`src/rtl/fetch_sequencer.sv`:
```
// fetch_sequencer: front-end stage feeding the combinational control decoder.
// Owns the program counter, instruction register, execute-cycle bit and carry
// flag. Fetches one instruction byte per req/ack handshake, then holds it for
// one execute cycle, or two when the decoder asserts mc, and commits the next
// PC (sequential or jump) at the end of the last execute cycle.
//
// Ports:
//   clk, rst      clock; asynchronous active-high reset
//   imem_addr     fetch address (always equals pc)
//   imem_req      fetch request, high only while fetching
//   imem_ack      memory returns imem_data this cycle
//   imem_data     instruction byte, captured on req & ack
//   mc            decoder: instruction needs a second execute cycle
//   jump          decoder: take jump_target at commit
//   jump_target   jump destination
//   wc            decoder: write carry_in to the carry flag this execute cycle
//   carry_in      ALU carry-out
//   inst          instruction register
//   cycle         execute cycle index (0 first, 1 second)
//   carry         carry flag register
//   pc            address of the instruction held in inst
//   inst_valid    high while executing; decoder outputs only meaningful then
module fetch_sequencer #(
  parameter int unsigned       PC_W     = 16,
  parameter logic [PC_W-1:0]   RESET_PC = '0
) (
  input  logic            clk,
  input  logic            rst,
  output logic [PC_W-1:0] imem_addr,
  output logic            imem_req,
  input  logic            imem_ack,
  input  logic [7:0]      imem_data,
  input  logic            mc,
  input  logic            jump,
  input  logic [PC_W-1:0] jump_target,
  input  logic            wc,
  input  logic            carry_in,
  output logic [7:0]      inst,
  output logic            cycle,
  output logic            carry,
  output logic [PC_W-1:0] pc,
  output logic            inst_valid
);

  localparam logic [0:0] StFetch = 1'b0;
  localparam logic [0:0] StExec  = 1'b1;

  logic [0:0]      state_q, state_d;
  logic [PC_W-1:0] pc_q, pc_d;
  logic [7:0]      inst_q, inst_d;
  logic            cycle_q, cycle_d;
  logic            carry_q, carry_d;

  always_comb begin
    state_d = state_q;
    pc_d    = pc_q;
    inst_d  = inst_q;
    cycle_d = cycle_q;
    carry_d = carry_q;
    unique case (state_q)
      StFetch: begin
        // Decoder inputs are meaningless here; only the handshake matters.
        if (imem_ack) begin
          inst_d  = imem_data;
          cycle_d = 1'b0;
          state_d = StExec;
        end
      end
      StExec: begin
        // Either execute cycle may update carry.
        if (wc) begin
          carry_d = carry_in;
        end
        if (!cycle_q && mc) begin
          // First half of a two-cycle instruction: jump is not yet final.
          cycle_d = 1'b1;
        end else begin
          pc_d    = jump ? jump_target : pc_q + PC_W'(1);
          cycle_d = 1'b0;
          state_d = StFetch;
        end
      end
      default: state_d = StFetch;
    endcase
  end

  always_ff @(posedge clk or posedge rst) begin
    if (rst) begin
      state_q <= StFetch;
      pc_q    <= RESET_PC;
      inst_q  <= 8'h00;
      cycle_q <= 1'b0;
      carry_q <= 1'b0;
    end else begin
      state_q <= state_d;
      pc_q    <= pc_d;
      inst_q  <= inst_d;
      cycle_q <= cycle_d;
      carry_q <= carry_d;
    end
  end

  assign imem_addr  = pc_q;
  assign imem_req   = (state_q == StFetch);
  assign inst_valid = (state_q == StExec);
  assign inst       = inst_q;
  assign cycle      = cycle_q;
  assign carry      = carry_q;
  assign pc         = pc_q;

endmodule

```
`config.mk`:
```
export PLATFORM = ihp-sg13g2
export DESIGN_NAME = fetch_sequencer
export DESIGN_NICKNAME = d
export VERILOG_FILES = /design/src/rtl/fetch_sequencer.sv
export SDC_FILE = /design/constraint.sdc
export NUM_CORES = 1
export LEC_CHECK = 0
export BUFFER_PORTS_ARGS = -buffer_cell sg13g2_buf_4
export CAP_MARGIN = 20
export CORE_MARGIN = 17
export CORE_UTILIZATION = 25
export CTS_CLUSTER_DIAMETER = 80
export DETAILED_ROUTE_END_ITERATION = 16
export GPL_TIMING_DRIVEN = 0
export PLACE_DENSITY = 0.56
export SETUP_SLACK_MARGIN = 0.4
export SLEW_MARGIN = 20
export SYNTH_ARGS = -nofsm -noshare
export SYNTH_HDL_FRONTEND = slang
export SYNTH_SLANG_ARGS = --single-unit
```
`constraint.sdc`:
```
create_clock -name clk -period 1.26 [get_ports clk]
set_clock_uncertainty 0.1 [all_clocks]
set_input_delay 0.126 -clock clk [delete_from_list [all_inputs] [get_ports clk]]
set_output_delay 0.126 -clock clk [all_outputs]
set_load 0.01 [all_outputs]
```
==> out/results.txt, run 1 <==
Nets: 352
Final routed DRC violation total: 0
Total GRT Usage: 0.0571
Largest family of logic cells by synthesized area: simple AND/OR/NAND/NOR gates
Arr. time, crit path: 1.14 ns
DRT iter0 DRCs: 153
Pins Over Slew Limit: 0
Post-DP HPWL: 5840 um
DIE HEIGHT: 139 um
Post-Layout Cell Count: 322
Status: completed
Flop and latch count out of synthesis: 27
Area growth, synth to finish: 84.5%
Core area: 10700 um2
Max-fanout violation count: 0
RSZ-0062 raised after global routing: true
Setup WS post-layout: 0.0702 ns
DP Area: 3980 um2
Synth unique cells: 24
Post-synth top flop: dfrbpq_1
Worst EP required: 1.21 ns
Final hold viol count: 0
Gr ovfl total: 0
Placed insts: 264
Crit-path slowest cell: dfrbpq_2
IR drop worst, VDD: 0.0142 V
Max Cap Viol: 0
Root Buffer: buf_4
Wire per inst: 26.3 um
Vias/cell: 5.54
Worst setup SP type: flop
Xor/xnor share of the synthesized area: 0
Minimum hold slack: 0.0176 ns
First-pass GRT wire length: 12400 um
Cells after Synth: 179
Routability cong.: 0.505
Final Critical Period: 1.19 ns
Share of cells above drive strength 1: 0.512
Max-slew headroom: 0.894
Util after Layout: 0.476
Crit Path Max Fanout: 6
Leak: 398 nW
Clk buf depth: 2
Final TNS setup: 0 ns
Routed wire length: 8460 um
Pwr dens: 1060 nW/um2
Vias in the first global route: 1805
Cell Area, Synth: 2760 um2
N_taps: 0
Sequential share of the synthesized area: 0.480
Clk slew on worst S/H paths: 0.05 ns
DIE AREA: 19300 um2
Pwr Total: 5.37 mW
Vias: 1785
YS warnings: 1
Crit path kind: flop to flop
Port Buf Inserts: 73
TritonRoute pass-1 iters: 5
Post-synthesis mux area share: 0.0593
Row cnt: 27
Antenna Violating Nets Remaining: 0
Compound-cell area share of the yosys netlist: 0.160
Die Span X: 139 um
# clock sinks: 27
# diodes: 0
CTS H-tree depth: 2
Dpl ws: -0.0932 ns
Initial antenna violation count: 0
Worst Setup End Kind: flop
Largest net degree at the start of global routing: 9
Final number of setup-violating endpoints: 0
Worst-margin pin slew: 0.266 ns
Syn nets: 210
Fmax: 840 MHz
Initial core utilization: 0.258
Fin crit share: 0.944
Worst-Skew Late Latency: 0.20 ns
Crit path largest cell delay: 0.20 ns
Fraction of the mapped netlist area in simple logic gates: 0.207
HP Class: input pin to flop
Num CTS Buffers: 5
Syn avg cell area: 15.4 um2
Worst-path cell chain: nand4_1 -> buf_2 -> buf_8 -> buf_4 -> nor3_2 -> o21ai_1 -> a221oi_1
CTS tree: built
Io pins: 75
Finished Cell Area: 5080 um2
-- flip-flops by register name, indices dropped and copies added, names as in the netlist --
name        count
carry           1
imem_addr      16
inst_valid      1
inst            8
cycle           1
-- cell usage after synthesis, types with 4 or more instances --
cell | n | area, um2
a21o_1 | 4 | 50.8
a21oi_1 | 6 | 54.4
a221oi_1 | 4 | 58.1
a22oi_1 | 8 | 86.8
and4_1 | 4 | 58.1
buf_1 | 26 | 189
dfrbpq_1 | 27 | 1320
inv_1 | 13 | 70.8
mux2_1 | 9 | 163
nand2_1 | 8 | 58.1
nor2_1 | 16 | 116
nor3_1 | 11 | 99.8
nor4_1 | 5 | 54.4
o21ai_1 | 21 | 191
-- kinds of logic after synthesis --
logic type             Yosys count
buffers and inverters           39
muxes                            9
and+or+nand+nor                 61
DFF                             27
AOI/OAI and AO/OA               43
-- power by group --
group          total [mW]  switching, mW  internal, mW
Combinational        3.05           1.13          1.92
Sequential           1.95          0.195          1.75
Clock               0.366          0.199         0.167
-- metal layers --
| layer | routed length, um | vias up | global-route usage |
|---|---|---|---|
| Metal1 | - | 929 | - |
| Metal3 | 3690 | 51 | 0.0910 |
| Metal5 | 9 | - | 0 |
| Metal4 | 351 | 2 | 0.00288 |
| Metal2 | 4400 | 803 | 0.141 |
-- critical path, delay by kind of cell, from the launching register on --
kind	cells	cell delay, ns
flip-flops	1	0.20
AND/OR/NAND/NOR	2	0.20
AO/OA/AOI/OAI	2	0.27
buffers and inverters	3	0.28
-- layout by cell type, fill, tap and decap left out, types with 8 or more instances in the layout --
master / instances
a22oi_1: 8
buf_1: 40
buf_2: 20
buf_4: 72
buf_8: 33
dfrbpq_1: 10
dfrbpq_2: 17
inv_1: 11
mux2_1: 9
nor2_1: 13
o21ai_1: 21
-- area by class of cell --
class / instances / area [um2]
clock buffer: 7 / 87.1
multi-input combinational: 113 / 1270
timing repair buffer: 135 / 1950
buffer: 26 / 334
sequential: 27 / 1350
inverter: 13 / 79.8
fill: 641 / 5600
clock inverter: 1 / 5.44
-- repair_timing --
| item | in CTS | in global routing |
|---|---|---|
| hold endpoints to repair | 2 | 0 |
| gates resized for setup | 31 | 67 |
| setup buffers | 28 | 20 |
| pin swaps | 16 | 14 |
| hold buffers | 2 | 0 |
| endpoints found under the setup margin | 35 | 60 |
-- final timing paths --
path,startpoint,endpoint,slack [ns],cells after the start
max,imem_addr[3],imem_addr[9],0.07,7
min,carry_in,carry,0.02,2
max reg2reg,imem_addr[3],imem_addr[9],0.07,7
min reg2reg,carry,carry,0.22,1
max in group asynchronous,rst,imem_addr[4],0.54,5
min in group asynchronous,rst,imem_addr[15],0.16,3
No activity file was read; power rests on OpenSTA's default activity.
==> run 2: changes to the inputs <==
--- a/config.mk
+++ b/config.mk
@@ -7,6 +7,7 @@
 export LEC_CHECK = 0
 export BUFFER_PORTS_ARGS = -buffer_cell sg13g2_buf_4
 export CAP_MARGIN = 20
+export CORE_ASPECT_RATIO = 0.9
 export CORE_MARGIN = 17
 export CORE_UTILIZATION = 25
 export CTS_CLUSTER_DIAMETER = 80
==> out/results.txt, run 2 (synthesis gave the netlist of run 1 again) <==
Final hold viol count: 0
Clk slew on worst S/H paths: 0.06 ns
Max-slew headroom: 0.886
TritonRoute pass-1 iters: 4
Area growth, synth to finish: 82.2%
Leak: 379 nW
DIE AREA: 19300 um2
Crit path kind: flop to flop
Global route hottest layer: Metal2
Util after Layout: 0.483
Io pins: 75
Wire length on Metal3: 3840 um
Post-DP HPWL: 6080 um
DIE HEIGHT: 134 um
Clk buf depth: 2
Pins Over Slew Limit: 0
Routed wire length: 8450 um
Worst EP required: 1.24 ns
Total GRT Usage: 0.0587
Nets: 353
Pwr Total: 5.28 mW
Gr ovfl total: 0
HP Start: imem_data[0]
Status: completed
Metal4 global-route usage: 0
Largest net degree at the start of global routing: 9
N_taps: 0
Worst-margin pin slew: 0.285 ns
Worst Setup End Kind: flop
Most frequent cells in the layout: buf_4, buf_1, o21ai_1
Power Internal: 3.78 mW
Crit Path Max Fanout: 8
Commonest non-fill, non-tap cell in the layout: buf_4
Fin crit share: 0.922
Gate power share: 0.556
Switching Share: 0.284
Share of cells above drive strength 1: 0.471
Psw: 1.50 mW
CTS tree: built
DRT iter0 DRCs: 73
Row cnt: 25
Final routed DRC violation total: 0
# diodes: 0
Antenna Violating Nets Remaining: 0
GR Util Metal3: 0.0965
First-pass GRT wire length: 12600 um
Initial core utilization: 0.265
WL Metal2: 4490 um
Vias: 1749
Pwr dens: 1050 nW/um2
Fillcell total: 630
Num CTS Buffers: 5
Vias/cell: 5.41
CTS H-tree depth: 2
Fmax: 860 MHz
Vias in the first global route: 1809
Clock Power Share: 0.070
Arr. time, crit path: 1.14 ns
# clock sinks: 27
Metal4 wire length: 122 um
Worst-Skew Late Latency: 0.20 ns
Worst setup SP type: flop
RSZ-0062 raised after global routing: true
Area occupied by multi-input gates: 1240 um2
Max Cap Viol: 0
Die Span X: 145 um
Max-fanout violation count: 0
Reg2reg start: imem_addr[2]
HP Class: input pin to flop
Global Route Metal2 Usage: 0.145
Core area: 10400 um2
Final Critical Period: 1.16 ns
Final number of setup-violating endpoints: 0
Initial antenna violation count: 0
Wire per inst: 26.2 um
Port Buf Inserts: 73
Flop pwr share: 0.373
IR drop worst, VDD: 0.0139 V
Root Buffer: buf_4
Max reg flops: 16
Reg area: 1360 um2
Worst setup path start: imem_addr[2]
Routability cong.: 0.517
[run 2: timing repair]
item / in CTS / in global routing
setup buffers: 27 / 22
hold buffers: 1 / 1
pin swaps: 8 / 18
endpoints found under the hold margin: 1 / 1
gates resized for setup: 30 / 51
setup endpoints to repair: 30 / 46
[run 2: cell type report]
cell class / count / share of cell area
plain buffers: 26 / 0.0625
clock buffers: 7 / 0.0173
clock inverters: 1 / 0.00108
inverters: 13 / 0.0155
multi-input cells: 113 / 0.246
flip-flops and latches: 27 / 0.270
repair buffers: 136 / 0.388
[run 2: routing by layer]
| metal | up-vias | part of all wire |
|---|---|---|
| Metal1 | 932 | - |
| Metal2 | 794 | 0.53 |
| Metal3 | 23 | 0.45 |
| Metal4 | 0 | 0.014 |
| Metal5 | - | 0 |
[run 2: worst paths after layout]
check / endpoint / cells past startpoint / slack (ns)
worst max-delay path: imem_addr[6] / 8 / 0.1
worst min-delay path: inst[0] / 2 / 0.009
worst max register to register: imem_addr[6] / 8 / 0.1
worst min register to register: inst[3] / 1 / 0.22
max in group asynchronous: imem_addr[15] / 4 / 0.53
min in group asynchronous: imem_addr[10] / 3 / 0.18
[run 2: metrics by stage]
stage,std cells,setup slack [ns],hold WS [ns],TNS (ns),instance area [um2]
after global placement,252,-0.0855,0.198,-0.0855,3900
final,323,0.0977,0.00887,0,5020
after global routing,323,0.0440,0.00412,0,5020
after detailed placement,264,-0.0975,0.190,-0.114,3980
after CTS,300,0.118,0.00115,0,4510
after floorplan,179,0.104,0.135,0,2840
[run 2: worst max-delay path, cell delays in order (launching register included)]
cell and delay, ns:
dfrbpq_2 0.20, nand4_1 0.10, buf_2 0.11, buf_8 0.09, buf_1 0.07, nor3_2 0.14
buf_1 0.11, or2_1 0.08, a22oi_1 0.05
[run 2: power groups by stage]
stage | Clock (mW) | Combinational (mW) | Sequential (mW)
5_1_grt | 0.422 | 3.15 | 2.01
2_1_floorplan | 0 | 0.737 | 2.06
4_1_cts | 0.390 | 2.35 | 1.97
6_report | 0.372 | 2.94 | 1.97
3_3_place_gp | 0 | 1.78 | 2.06
3_5_place_dp | 0 | 1.85 | 2.05
==> run 3: changes to the inputs <==
--- a/config.mk
+++ b/config.mk
@@ -9,11 +9,11 @@
 export CAP_MARGIN = 20
 export CORE_ASPECT_RATIO = 0.9
 export CORE_MARGIN = 17
-export CORE_UTILIZATION = 25
+export CORE_UTILIZATION = 44
 export CTS_CLUSTER_DIAMETER = 80
 export DETAILED_ROUTE_END_ITERATION = 16
 export GPL_TIMING_DRIVEN = 0
-export PLACE_DENSITY = 0.56
+export PLACE_DENSITY = 0.86
 export SETUP_SLACK_MARGIN = 0.4
 export SLEW_MARGIN = 20
 export SYNTH_ARGS = -nofsm -noshare
==> out/results.txt, run 3 (synthesis gave the netlist of run 1 again) <==
Pwr dens: 1100 nW/um2
Vias in the first global route: 1900
Vias/cell: 6.54
Final hold viol count: 1
HP Class: input pin to flop
Wire per inst: 33.7 um
Max Cap Viol: 0
Initial antenna violation count: 0
Worst setup SP type: flop
DRT iter0 DRCs: 206
Core area: 5960 um2
Leak: 121 nW
Util after Layout: 0.880
Setup WS post-layout: -0.0746 ns
Clk slew on worst S/H paths: 0.06 ns
Area growth, synth to finish: 90.3%
Die Span X: 117 um
Most frequent cells in the layout: buf_4, buf_1, buf_8
Max reg flops: 16
Arr. time, crit path: 1.29 ns
Fmax: 749 MHz
Io pins: 75
Crit Path Max Fanout: 8
Num CTS Buffers: 5
Pins Over Slew Limit: 0
DIE AREA: 12800 um2
Routability cong.: 0.499
Worst Setup End Kind: flop
Row cnt: 19
Vias: 2114
Commonest non-fill, non-tap cell in the layout: buf_4
Fin crit share: 1.06
Gr ovfl total: 0
Worst EP required: 1.21 ns
Status: complete, but fails checks
Minimum hold slack: -0.00484 ns
Final routed DRC violation total: 0
# diodes: 0
CTS H-tree depth: 2
Max-fanout violation count: 0
Port Buf Inserts: 73
# clock sinks: 27
Violated checks: hold timing, setup timing
Crit path kind: flop to flop
Worst-Skew Late Latency: 0.20 ns
First-pass GRT wire length: 13200 um
Largest net degree at the start of global routing: 9
Dpl ws: -0.121 ns
Routed wire length: 10900 um
Worst-margin pin slew: 0.267 ns
DIE HEIGHT: 109 um
Root Buffer: buf_4
Final number of setup-violating endpoints: 2
Nets: 353
Antenna Violating Nets Remaining: 0
Total GRT Usage: 0.0910
IR drop worst, VDD: 0.0115 V
Max-slew headroom: 0.894
RSZ-0062 raised after global routing: true
Initial core utilization: 0.462
Post-DP HPWL: 5700 um
Share of cells above drive strength 1: 0.511
CTS tree: built
Final Critical Period: 1.33 ns
TritonRoute pass-1 iters: 5
N_taps: 0
Clk buf depth: 2
[run 3: cell count changes in the layout (fill, tap and decap cells not counted), sizes merged]
cell	before	now
dlygate4sd3	2	0
buf	167	169
[run 3: worst max-delay path, cell delays in order (launching register included)]
cell	delay (ns)
dfrbpq_1	0.25
nand3_1	0.15
buf_4	0.15
nor4_2	0.23
nand4_1	0.16
a221oi_1	0.15
[run 3: layout make-up]
| cell class | instances | area [um2] |
|---|---|---|
| buffer | 26 | 352 |
| clock buffer | 7 | 87.1 |
| clock inverter | 1 | 5.44 |
| fill | 146 | 719 |
| inverter | 13 | 78.0 |
| multi-input combinational | 113 | 1270 |
| sequential | 27 | 1350 |
| timing repair buffer | 136 | 2100 |
[run 3: power by group]
group	internal, mW	switching [mW]	total [mW]
combinational	2.12	1.30	3.41
clock	0.168	0.205	0.372
sequential	1.75	0.238	1.99
[run 3: worst paths after layout]
check / startpoint / to / slack, ns / cells past startpoint
setup / recovery: imem_addr[6] / imem_addr[15] / -0.07 / 5
max in group asynchronous: rst / inst[2] / 0.52 / 4
hold / removal: mc / cycle / -0.005 / 3
hold reg to reg: inst[4] / inst[4] / 0.22 / 1
setup reg to reg: imem_addr[6] / imem_addr[15] / -0.07 / 5
min in group asynchronous: rst / imem_addr[5] / 0.21 / 3
[run 3: stage by stage]
stage               power, mW  cells  cell area (um2)  TNS (ns)  hold slack [ns]
finish                   5.78    323             5250    -0.148         -0.00484
global route             6.02    323             5250    -0.371          0.00702
CTS                      4.65    307             4570         0          0.00143
detailed placement       3.89    264             3980    -0.228            0.194
global placement         3.80    252             3900   -0.0102            0.188
floorplan                2.80    179             2840         0            0.135
[run 3: layer usage]
metal,vias up,GRT usage,wire length [um]
Metal1,927,-,-
Metal2,1019,0.255,5580
Metal3,161,0.124,4070
Metal4,7,0.00146,1220
Metal5,-,0,27
[run 3: timing repair]
action,CTS,global route
endpoints found under the hold margin,0,0
setup buffers,35,16
pin swaps,19,18
gates resized for setup,37,75
endpoints found under the setup margin,28,49
hold buffers,0,0
